**src/rtl/fetch_pkg.sv**
```systemverilog
`default_nettype none
// +----------------------------------------------------------------------------+
// | fetch_pkg : shared widths, queue entry type and PC alignment helper for     |
// |             the instruction fetch unit.                                     |
// | Revision  : 1.0                                                             |
// +----------------------------------------------------------------------------+
package fetch_pkg;

  localparam int FETCH_ADDR_W = 32;
  localparam int FETCH_DATA_W = 32;
  localparam int PC_STEP      = FETCH_DATA_W / 8;
  localparam int ALIGN_BITS   = $clog2(PC_STEP);

  typedef struct packed {
    logic [FETCH_ADDR_W-1:0] pc;
    logic [FETCH_DATA_W-1:0] instr;
  } fetch_entry_t;

  // Width-agnostic: callers widen to 64 bits and truncate the result back.
  function automatic logic [63:0] align_pc(input logic [63:0] pc, input int align_bits);
    return pc & ~((64'd1 << align_bits) - 64'd1);
  endfunction

endpackage
`default_nettype wire

```
**src/rtl/fetch_queue.sv**
```systemverilog
`default_nettype none
// +----------------------------------------------------------------------------+
// | fetch_queue : synchronous FIFO of fetched {pc, instr} entries; flush wins   |
// |               over push and pop, head is read straight from storage.        |
// | Revision    : 1.0                                                           |
// +----------------------------------------------------------------------------+
module fetch_queue
  import fetch_pkg::*;
#(
  parameter int  DEPTH   = 4,
  parameter type entry_t = fetch_entry_t
) (
  input  logic                   clk,
  input  logic                   rst_n,
  input  logic                   flush,
  input  logic                   push,
  input  entry_t                 push_data,
  input  logic                   pop,
  output entry_t                 head,
  output logic                   valid,
  output logic [$clog2(DEPTH):0] count
);

  localparam int PTR_W = $clog2(DEPTH);
  localparam int CNT_W = PTR_W + 1;

  entry_t             r_mem [DEPTH];
  logic [PTR_W-1:0]   r_rd_ptr;
  logic [PTR_W-1:0]   r_wr_ptr;
  logic [CNT_W-1:0]   r_count;
  logic               w_do_pop;
  logic               w_do_push;

  assign valid     = (r_count != '0);
  assign w_do_pop  = pop & valid;
  assign w_do_push = push & ((r_count != CNT_W'(DEPTH)) | w_do_pop);

  always_ff @(posedge clk) begin
    if (!rst_n || flush) begin
      r_rd_ptr <= '0;
      r_wr_ptr <= '0;
      r_count  <= '0;
    end else begin
      if (w_do_push) r_wr_ptr <= r_wr_ptr + PTR_W'(1);
      if (w_do_pop)  r_rd_ptr <= r_rd_ptr + PTR_W'(1);
      case ({w_do_push, w_do_pop})
        2'b10:   r_count <= r_count + CNT_W'(1);
        2'b01:   r_count <= r_count - CNT_W'(1);
        default: r_count <= r_count;
      endcase
    end
  end

  always_ff @(posedge clk) begin
    if (rst_n && !flush && w_do_push) r_mem[r_wr_ptr] <= push_data;
  end

  assign head  = r_mem[r_rd_ptr];
  assign count = r_count;

endmodule
`default_nettype wire

```
**src/rtl/instr_fetch_unit.sv**
```systemverilog
`default_nettype none
// +----------------------------------------------------------------------------+
// | instr_fetch_unit : PC owner issuing sequential reads to a 1-cycle          |
// |                    synchronous instruction memory, with redirect flush.    |
// | Revision         : 1.0                                                     |
// +----------------------------------------------------------------------------+
module instr_fetch_unit
  import fetch_pkg::*;
#(
  parameter int                ADDR_W   = FETCH_ADDR_W,
  parameter int                DATA_W   = FETCH_DATA_W,
  parameter int                DEPTH    = 4,
  parameter logic [ADDR_W-1:0] RESET_PC = '0
) (
  input  logic                   clk,
  input  logic                   rst_n,
  output logic                   imem_req,
  output logic [ADDR_W-1:0]      imem_addr,
  input  logic [DATA_W-1:0]      imem_rdata,
  input  logic                   redir_valid,
  input  logic [ADDR_W-1:0]      redir_pc,
  output logic                   if_valid,
  input  logic                   if_ready,
  output logic [DATA_W-1:0]      if_instr,
  output logic [ADDR_W-1:0]      if_pc,
  output logic [$clog2(DEPTH):0] if_count
);

  localparam int STEP  = DATA_W / 8;
  localparam int ALIGN = $clog2(STEP);

  if (DEPTH < 2 || (DEPTH & (DEPTH - 1)) != 0 || ADDR_W > 64) begin : g_param_check
    $error("instr_fetch_unit: DEPTH must be a power of 2 >= 2 and ADDR_W <= 64");
  end

  typedef struct packed {
    logic [ADDR_W-1:0] pc;
    logic [DATA_W-1:0] instr;
  } entry_t;

  logic [ADDR_W-1:0] r_pc;
  logic [ADDR_W-1:0] r_infl_pc;
  logic              r_infl;
  logic              r_kill;
  logic [ADDR_W-1:0] w_redir_pc;
  logic              w_credit;
  logic              w_push;
  logic              w_pop;
  entry_t            w_push_data;
  entry_t            w_head;

  // Occupancy plus the outstanding response must leave room, so a push never hits a full queue.
  assign w_credit   = (32'(if_count) + 32'(r_infl)) < 32'(DEPTH);
  assign imem_req   = rst_n & ~redir_valid & w_credit;
  assign imem_addr  = r_pc;
  assign w_redir_pc = ADDR_W'(align_pc(64'(redir_pc), ALIGN));

  always_ff @(posedge clk) begin
    if (!rst_n) begin
      r_pc      <= RESET_PC;
      r_infl    <= 1'b0;
      r_infl_pc <= '0;
      r_kill    <= 1'b0;
    end else begin
      r_kill <= redir_valid;
      r_infl <= imem_req;
      if (imem_req) r_infl_pc <= r_pc;
      if (redir_valid)   r_pc <= w_redir_pc;
      else if (imem_req) r_pc <= r_pc + ADDR_W'(STEP);
    end
  end

  // A response landing the cycle after a redirect belongs to the wrong path.
  assign w_push            = r_infl & ~r_kill;
  assign w_push_data.pc    = r_infl_pc;
  assign w_push_data.instr = imem_rdata;
  assign w_pop             = if_valid & if_ready;

  fetch_queue #(
    .DEPTH   (DEPTH),
    .entry_t (entry_t)
  ) u_queue (
    .clk       (clk),
    .rst_n     (rst_n),
    .flush     (redir_valid),
    .push      (w_push),
    .push_data (w_push_data),
    .pop       (w_pop),
    .head      (w_head),
    .valid     (if_valid),
    .count     (if_count)
  );

  assign if_instr = w_head.instr;
  assign if_pc    = w_head.pc;

endmodule
`default_nettype wire

```
**config.mk**
```make
export PLATFORM = ihp-sg13g2
export DESIGN_NAME = instr_fetch_unit
export DESIGN_NICKNAME = d
export VERILOG_FILES = /design/src/rtl/fetch_pkg.sv /design/src/rtl/fetch_queue.sv /design/src/rtl/instr_fetch_unit.sv
export SDC_FILE = /design/constraint.sdc
export NUM_CORES = 1
export LEC_CHECK = 0
export BUFFER_PORTS_ARGS = -buffer_cell sg13g2_buf_2
export CAP_MARGIN = 15
export CORE_UTILIZATION = 54
export DETAILED_ROUTE_END_ITERATION = 8
export PLACE_DENSITY = 0.83
export SLEW_MARGIN = 20
export SYNTH_ARGS = -nofsm -noshare
export SYNTH_HDL_FRONTEND = slang
export SYNTH_HIERARCHICAL = 1
export SYNTH_SLANG_ARGS = --single-unit
```
**constraint.sdc**
```tcl
create_clock -name clk -period 2.4 [get_ports clk]
set_clock_uncertainty 0.1 [all_clocks]
set_input_delay 0.36 -clock clk [delete_from_list [all_inputs] [get_ports clk]]
set_output_delay 0.36 -clock clk [all_outputs]
set_load 0.05 [all_outputs]
```
==> reports/results.ini, run 1 <==
[outcome]
status=complete, no violations

[detailed_routing]
ant_nets=0
wire_per_inst_um=29.87
drt-pass1-iter-count=5
drc_errors=0
vias=9605
routed_wl_um=49460
viasPerCell=5.800
dr.first_iter.drc_count=499

[clocking]
cts_made_buffers=50
hold_buffers=0
clock_latency_ns=0.32
root_buffer=buf_8
h-tree-depth=3
cts.clk_slew.worst_paths_ns=0.03
cts_resized=0
cts_setup_buffers=0
clockBufferDepth=3
cts_tree=done
cts.sinks=327

[final_layout]
nets=1718
area_growth_pct=22.58
fillers=2170
post_route_cells_drive_above_1_share=0.1552
n_antenna_cell=0

[placement]
place_congestion=0.5540
portBuffers=164
dp_hpwl_um=38010

[setup_path]
crit_arrival_ns=1.61
regToRegSetupSlack_ns=0.46
endpoint_kind=output pin
cp.required_ns=1.94
critical_path_class=flop to output pin
cp-start-kind=flop
worst-path-max-fanout=7

[sta]
fmax_ghz=0.4831
relSlewSlack=0.7854
period_minus_slack_ns=2.070
drv_slew=0
setup_tns_ns=0
hold_viol_final=0
drv_fanout=0
worst_pin_slew_ns=0.5380
period_share=0.8624
rsz0062_at_grt=no
setup_viol=0

[floorplanning]
die_w_um=260.1
die_h_um=260.1
dieArea_um2=67640
taps=0
top_level_ports=169
start_util=0.5461
num_rows=59
core-area_um2=50100

[grt]
grt_use_total=0.09493
grt_pass1_vias=10450
grt_max_degree=9
grt.overflow.total=0
antenna_found_initial=0
grt_first_pass_wirelength_um=76230

[synth]
ys_types=36
ys_warn_count=4
syn_area_per_cell_um2=25.74
netlist_top_cells_area=dfrbpq_1, mux2_1, mux4_1
synth_ff_type=dfrbpq_1
synth_seq_area_share=0.5856
syn_inst=1063
synth.largest_area_cell=dfrbpq_1
synth.ff_latch_count=327
synth_area_um2=27360
netlist.area_leader.share=0.5856

[power_and_ir_drop]
power.density_nw_per_um2=410.5
total_power_mw=13.77
ir_drop_uv=4423
leakagePower_nw=1280

[hold_path]
min_path_type=input port to flop

[job]
drv_cap=0

worst paths after layout:
check	start	endpoint	depth (start not counted)
setup / recovery	flop	if_pc[26]	4
hold / removal	redir_pc[19]	imem_addr[19]$_SDFFE_PN0P_	3
setup reg to reg	u_queue/count[1]$_SDFFE_PP0P_	u_queue/r_mem[3][45]$_DFFE_PP_	9
hold reg to reg	u_queue/r_mem[3][36]$_DFFE_PP_	u_queue/r_mem[3][36]$_DFFE_PP_	1
layer usage:
layer / vias to the layer above / wire (µm) / GRT usage
Metal5: - / 3 / 0
Metal3: 187 / 21220 / 0.1459
Metal4: 2 / 1149 / 0.002353
Metal1: 5060 / - / -
Metal2: 4356 / 27080 / 0.2417
metrics by stage:
stage	worst slack [ns]	instance area, µm²	util	hold slack (ns)	std cells
global route	0.2280	33540	0.6694	0.09164	1656
finish	0.3302	33540	0.6694	0.1227	1656
global placement	0.4360	31140	0.6216	0.2080	1598
CTS	0.2870	33540	0.6694	0.09687	1656
detailed placement	0.4136	31140	0.6216	0.2095	1598
floorplan	0.5945	29780	-	0.1960	1397
cells by family (layout without fill, tap and decap cells):
group	count (synthesis)	in the layout	synth area share
and+or+nand+nor	204	204	0.06679
buffers and inverters	100	359	0.04457
other	3	337	0.0007959
AOI/OAI and AO/OA	92	92	0.03288
DFF	327	327	0.5856
muxes	331	331	0.2662
xor gates and xnor gates	6	6	0.003184
synth_stat cells, types with 8 or more instances:
library cell / number
a21oi_1: 38
nor4_1: 8
mux2_1: 267
nor2b_1: 10
nor2_1: 33
buf_2: 9
buf_1: 29
o21ai_1: 32
nand2b_1: 8
nand4_1: 13
buf_8: 31
inv_1: 28
dfrbpq_1: 327
mux4_1: 64
nand2_1: 53
a22oi_1: 13
nand3_1: 50
final cells by class:
cell class,instances,area (µm²),share of cell area
tie,337,2446,0.07293
sequential,327,16020,0.4777
clock buffer,57,2390,0.07125
clock inverter,1,5.443,0.0001623
timing repair buffer,273,2426,0.07234
multi-input combinational,633,10100,0.3011
inverter,28,152.4,0.004545
flip-flops by register name, summed over array words and instances (netlist names), named ones only:
name and cells:
u_queue/r_mem 256, r_kill 1, u_queue/count 3, imem_addr 30, r_infl_pc 30, u_queue/r_rd_ptr 2, u_queue/r_wr_ptr 2, r_infl 1
critical path: stages (launching register included):
cell	delay (ns)
dfrbpq_1	0.37
buf_4	0.26
buf_4	0.19
mux4_1	0.30
buf_2	0.17
power breakdown:
part	switching (mW)	internal (mW)
sequential	0.138	7.77
clock	1.60	3.16
combinational	0.665	0.435
total	2.40	11.4
layout by cell type, fill, tap and decap left out, types with 3 or more instances in the layout:
master,instances
dfrbpq_1,327
tiehi,327
mux2_1,267
buf_2,181
buf_1,81
mux4_1,64
nand2_1,53
nand3_1,50
buf_16,48
a21oi_1,38
nor2_1,33
o21ai_1,32
inv_1,29
nand4_1,13
a22oi_1,13
buf_8,13
nor2b_1,10
tielo,10
nor4_1,8
nand2b_1,8
buf_4,7
or3_1,5
and4_1,5
nor3_1,5
and2_1,4
a21o_1,4
a221oi_1,3
xnor2_1,3
xor2_1,3
Power figures use the tool's default switching activity.
==> inputs of run 2 (changes only) <==
BUFFER_PORTS_ARGS = unset   (was -buffer_cell sg13g2_buf_2)
DONT_BUFFER_PORTS = 1   (was unset)
PLACE_DENSITY = unset   (was 0.83)
PLACE_DENSITY_LB_ADDON = 0.08   (was unset)
==> run 2 against run 1 <==
Effect of this change: worst setup slack worse by 0.16 ns; utilization down 3.1 points; die area unchanged; critical path depth up 2; non-clock buffer count down 157; register-to-register slack worse by 0.08 ns; highest routed layer unchanged.
==> reports/results.ini, run 2 (synthesized netlist as in run 1, its figures left out) <==
[outcome]
status=complete, no violations

[grt]
grt_max_degree=43
grt_use_total=0.08992
grt.overflow.total=0
antenna_found_initial=0
grt_pass1_vias=9552
grt_first_pass_wirelength_um=71230

[hold_path]
worstHoldPathCells=1
min_to=imem_addr[24]$_SDFFE_PN0P_
min_path_type=input port to flop
min_from=rst_n

[placement]
place_congestion=0.5510
dp_hpwl_um=35390
portBuffers=0
place_ws_ns=0.3870

[sta]
relSlewSlack=0.8214
period_minus_slack_ns=2.233
period_share=0.9304
fmax_ghz=0.4478
worst_pin_slew_ns=0.4479
worst_slack_ns=0.1669
rsz0062_at_grt=no
setup_viol=0
hold_viol_final=0
setup_tns_ns=0
drv_slew=0
drv_fanout=0

[setup_path]
path_cells=buf_1, nand3_1, nand3_1, inv_2, buf_2, buf_1
r2r-start=u_queue/count[2]$_SDFFE_PP0P_
cp_slowest_stage_delay_ns=0.27
r2r-end=u_queue/r_mem[3][8]$_DFFE_PP_
endpoint_kind=output pin
cp-start-kind=flop
critical_path_class=flop to output pin
cp.required_ns=1.94
slowest_stage=buf_1
worst-path-max-fanout=8
crit_arrival_ns=1.77
r2r_cells=9
regToRegSetupSlack_ns=0.38

[final_layout]
nets=1561
post_route_cells_drive_above_1_share=0.05337
largest_register_ff_count=256
area_growth_pct=16.97
regMostFlops=u_queue/r_mem
n_antenna_cell=0
layout_common_cells=dfrbpq_1, tiehi, mux2_1

[power_and_ir_drop]
power.density_nw_per_um2=423.7
swShare=0.1714
power.switching_mw=2.324
p_seq_frac=0.584
ir_drop_uv=5007
p_comb_frac=0.064
intPower_mw=11.23
total_power_mw=13.56
leakagePower_nw=1343
pwr-share-clk=0.352

[detailed_routing]
wl_metal4_um=568
dr.first_iter.drc_count=401
wl_metal3_um=21720
drc_errors=0
wire_per_inst_um=31.20
wl_metal2_um=24470
vias=8946
drt-pass1-iter-count=5
ant_nets=0
viasPerCell=5.968
routed_wl_um=46780

[clocking]
cts.sinks=327
clockBufferDepth=3
cts.clk_slew.worst_paths_ns=0.03
hold_buffers=0
root_buffer=buf_8
cts_tree=done
h-tree-depth=3
cts_made_buffers=50
cts_setup_buffers=0
cts_resized=0
clock_latency_ns=0.32

[floorplanning]
core-area_um2=50100
die_w_um=260.1
num_rows=59
die_h_um=260.1
start_util=0.5461
top_level_ports=169
dieArea_um2=67640
taps=0

[job]
drv_cap=0

-- run 2: cell count changes in the layout (fill, tap and decap cells not counted) --
cell	delta
buf_2	-169
buf_8	-3
inv_1	-1
inv_2	+1
buf_1	+21
buf_4	-6
-- run 2: how the worst max path moves through the flow --
| stage | startpoint | to | slack, ns | cells after the start |
|---|---|---|---|---|
| final | u_queue/count[1]$_SDFFE_PP0P_ | imem_req | 0.17 | 6 |
| after global routing | u_queue/count[1]$_SDFFE_PP0P_ | imem_req | 0.04 | 6 |
| after CTS | u_queue/count[1]$_SDFFE_PP0P_ | imem_req | 0.07 | 6 |
| after detailed placement | u_queue/count[2]$_SDFFE_PP0P_ | u_queue/r_mem[3][8]$_DFFE_PP_ | 0.39 | 9 |
| after global placement | u_queue/count[2]$_SDFFE_PP0P_ | u_queue/r_mem[0][58]$_DFFE_PP_ | 0.41 | 9 |
| after floorplan | u_queue/count[2]$_SDFFE_PP0P_ | u_queue/r_mem[3][34]$_DFFE_PP_ | 0.59 | 10 |
-- run 2: power by group through the flow --
stage / clock network [mW] / logic [mW] / registers [mW]
after detailed placement: 0 / 0.867 / 7.98
after CTS: 4.83 / 0.872 / 7.92
after global placement: 0 / 0.858 / 7.97
after global routing: 5.02 / 0.931 / 7.94
final: 4.77 / 0.867 / 7.92
after floorplan: 0 / 0.743 / 7.96
-- run 2: metal layers --
metal,vias to the layer above,share of wire,GRT usage
Metal5,-,0.00034,0
Metal4,2,0.012,0.0005087
Metal3,108,0.46,0.1494
Metal2,4083,0.52,0.2164
Metal1,4753,-,-
-- run 2: final cells by class --
| type | instances | area (µm²) |
|---|---|---|
| clock buffer | 57 | 2390 |
| timing repair buffer | 116 | 887.2 |
| clock inverter | 1 | 5.443 |
| fill | 2291 | 18100 |
| sequential | 327 | 16020 |
| inverter | 28 | 154.2 |
| tie | 337 | 2446 |
| multi-input combinational | 633 | 10100 |
-- run 2: stage by stage --
step             util  hold WS [ns]  std cells  area (µm²)
6_report       0.6387       0.03293       1499       32000
5_1_grt        0.6387      0.007323       1499       32000
4_1_cts        0.6387       0.01572       1499       32000
3_5_place_dp   0.5909        0.2097       1441       29600
3_3_place_gp   0.5909        0.2082       1441       29600
2_1_floorplan       -        0.1960       1397       29780
-- run 2: critical path: cells and delay by family (launching register included) --
kind,cells,cell delay [ns]
buffers and inverters,4,0.90
AND/OR/NAND/NOR,2,0.36
flip-flops,1,0.20
==> inputs of run 3 (changes only) <==
RECOVER_POWER = 100   (was unset)
==> run 3 against run 2 <==
Effect of this change: clock power barely moved; flip-flop and latch count did not move; cell count is the same; critical endpoint unchanged; critical path type unchanged; critical path depth unchanged; worst hold slack gained 0.0030 ns; utilization is 0.10 points lower; worst setup slack better by 0.0095 ns; register-to-register slack is essentially flat; die area is the same.
==> reports/results.ini, run 3 (synthesized netlist as in run 1, its figures left out) <==
[outcome]
status=complete, no violations

[clocking]
hold_buffers=0
cts_setup_buffers=0
cts_tree=done
clockBufferDepth=3
h-tree-depth=3
cts.sinks=327
clock_latency_ns=0.32
cts.clk_slew.worst_paths_ns=0.03
root_buffer=buf_8
cts_made_buffers=50

[placement]
place_congestion=0.5510
place_area_um2=29600
dp_hpwl_um=35390
portBuffers=0
dp.cells=1441

[final_layout]
nets=1561
fillers=2301
largest_register_ff_count=256
n_antenna_cell=0
layoutNonFillerInstCount=1499
post_route_cells_drive_above_1_share=0.04470
regMostFlops=u_queue/r_mem
area_growth_pct=16.78
stdcell_area_um2=31950
layout_common_cells=dfrbpq_1, tiehi, mux2_1

[setup_path]
regToRegSetupSlack_ns=0.37
slowest_stage=buf_1
cp-start-kind=flop
cp.required_ns=1.94
r2r-start=u_queue/count[2]$_SDFFE_PP0P_
critical_path_class=flop to output pin
r2r-end=u_queue/r_mem[3][30]$_DFFE_PP_
crit_family=buffers and inverters
worst-path-max-fanout=8
r2r_cells=9
cp_slowest_stage_delay_ns=0.27
crit_arrival_ns=1.76
endpoint_kind=output pin
path_cells=buf_1, nand3_1, nand3_1, inv_2, buf_2, buf_1
crit_buf_inv=4

[sta]
drv_slew=0
period_minus_slack_ns=2.224
relSlewSlack=0.8296
setup_tns_ns=0
worst_pin_slew_ns=0.4272
period_share=0.9265
rsz0062_at_grt=no
drv_fanout=0
setup_viol=0
hold_viol_final=0
fmax_ghz=0.4497

[power_and_ir_drop]
swShare=0.1712
p_comb_frac=0.064
leakagePower_nw=1343
power.density_nw_per_um2=424.3
p_seq_frac=0.584
intPower_mw=11.23
ir_drop_uv=5008
power.switching_mw=2.321
pwr-share-clk=0.352

[detailed_routing]
wire_per_inst_um=31.18
viasPerCell=5.917
vias=8869
drt-pass1-iter-count=4
dr.first_iter.drc_count=398
routed_wl_um=46740
drc_errors=0
ant_nets=0

[job]
drv_cap=0

[floorplanning]
num_rows=59
taps=0
die_h_um=260.1
top_level_ports=169
die_w_um=260.1
core-area_um2=50100
dieArea_um2=67640
start_util=0.5461

[hold_path]
min_path_type=input port to flop
min_from=rst_n
worstHoldPathCells=1
min_to=imem_addr[24]$_SDFFE_PN0P_

[grt]
grt_first_pass_wirelength_um=71230
grt.overflow.total=0
grt_pass1_vias=9552
antenna_found_initial=0
grt_use_total=0.08992
grt_max_degree=43

run 3: cell types whose count changed in the layout (fill, tap and decap cells not counted):
cell / delta
buf_1: +11
buf_2: -9
a21oi_2: -2
a21oi_1: +2
buf_8: -1
buf_4: -1
run 3: metal layers:
layer	vias up	routed length, µm	share of wire	global-route usage
Metal1	4754	-	-	-
Metal2	4024	24470	0.52	0.2164
Metal3	89	21530	0.46	0.1494
Metal4	2	730	0.016	0.0005087
Metal5	-	3	0.000064	0
run 3: what timing repair did:
action                                  in CTS  in global routing
gates resized for setup                      0                  1
endpoints found under the hold margin        0                  0
endpoints found under the setup margin       0                  1
run 3: cell type report:
type / count / area, µm² / share of cell area
flip-flops and latches: 327 / 16020 / 0.5014
clock inverters: 1 / 5.443 / 0.0001704
inverters: 28 / 154.2 / 0.004827
tie cells: 337 / 2446 / 0.07656
multi-input cells: 633 / 10090 / 0.3157
clock buffers: 57 / 2390 / 0.07480
repair buffers: 116 / 847.3 / 0.02652
run 3: worst max path at each step:
| stage | to | depth (start not counted) | slack, ns | startpoint |
|---|---|---|---|---|
| after floorplan | u_queue/r_mem[3][34]$_DFFE_PP_ | 10 | 0.59 | u_queue/count[2]$_SDFFE_PP0P_ |
| after global placement | u_queue/r_mem[0][58]$_DFFE_PP_ | 9 | 0.41 | u_queue/count[2]$_SDFFE_PP0P_ |
| after detailed placement | u_queue/r_mem[3][8]$_DFFE_PP_ | 9 | 0.39 | u_queue/count[2]$_SDFFE_PP0P_ |
| after CTS | imem_req | 6 | 0.07 | u_queue/count[1]$_SDFFE_PP0P_ |
| after global routing | imem_req | 6 | 0.04 | u_queue/count[1]$_SDFFE_PP0P_ |
| final | imem_req | 6 | 0.18 | u_queue/count[1]$_SDFFE_PP0P_ |
run 3: per-stage QoR:
stage / hold slack [ns] / utilization / total power [mW] / worst slack, ns
2_1_floorplan: 0.1960 / - / 8.702 / 0.5945
3_3_place_gp: 0.2082 / 0.5909 / 8.833 / 0.4084
3_5_place_dp: 0.2097 / 0.5909 / 8.846 / 0.3870
4_1_cts: 0.01572 / 0.6387 / 13.62 / 0.07340
5_1_grt: 0.007323 / 0.6377 / 13.89 / 0.04206
6_report: 0.03593 / 0.6377 / 13.55 / 0.1764
run 3: power by group through the flow:
stage               Sequential [mW]  Clock (mW)  Combinational (mW)
finish                         7.92        4.77               0.866
global route                   7.94        5.02               0.930
CTS                            7.92        4.83               0.872
detailed placement             7.98           0               0.867
global placement               7.97           0               0.858
floorplan                      7.96           0               0.743
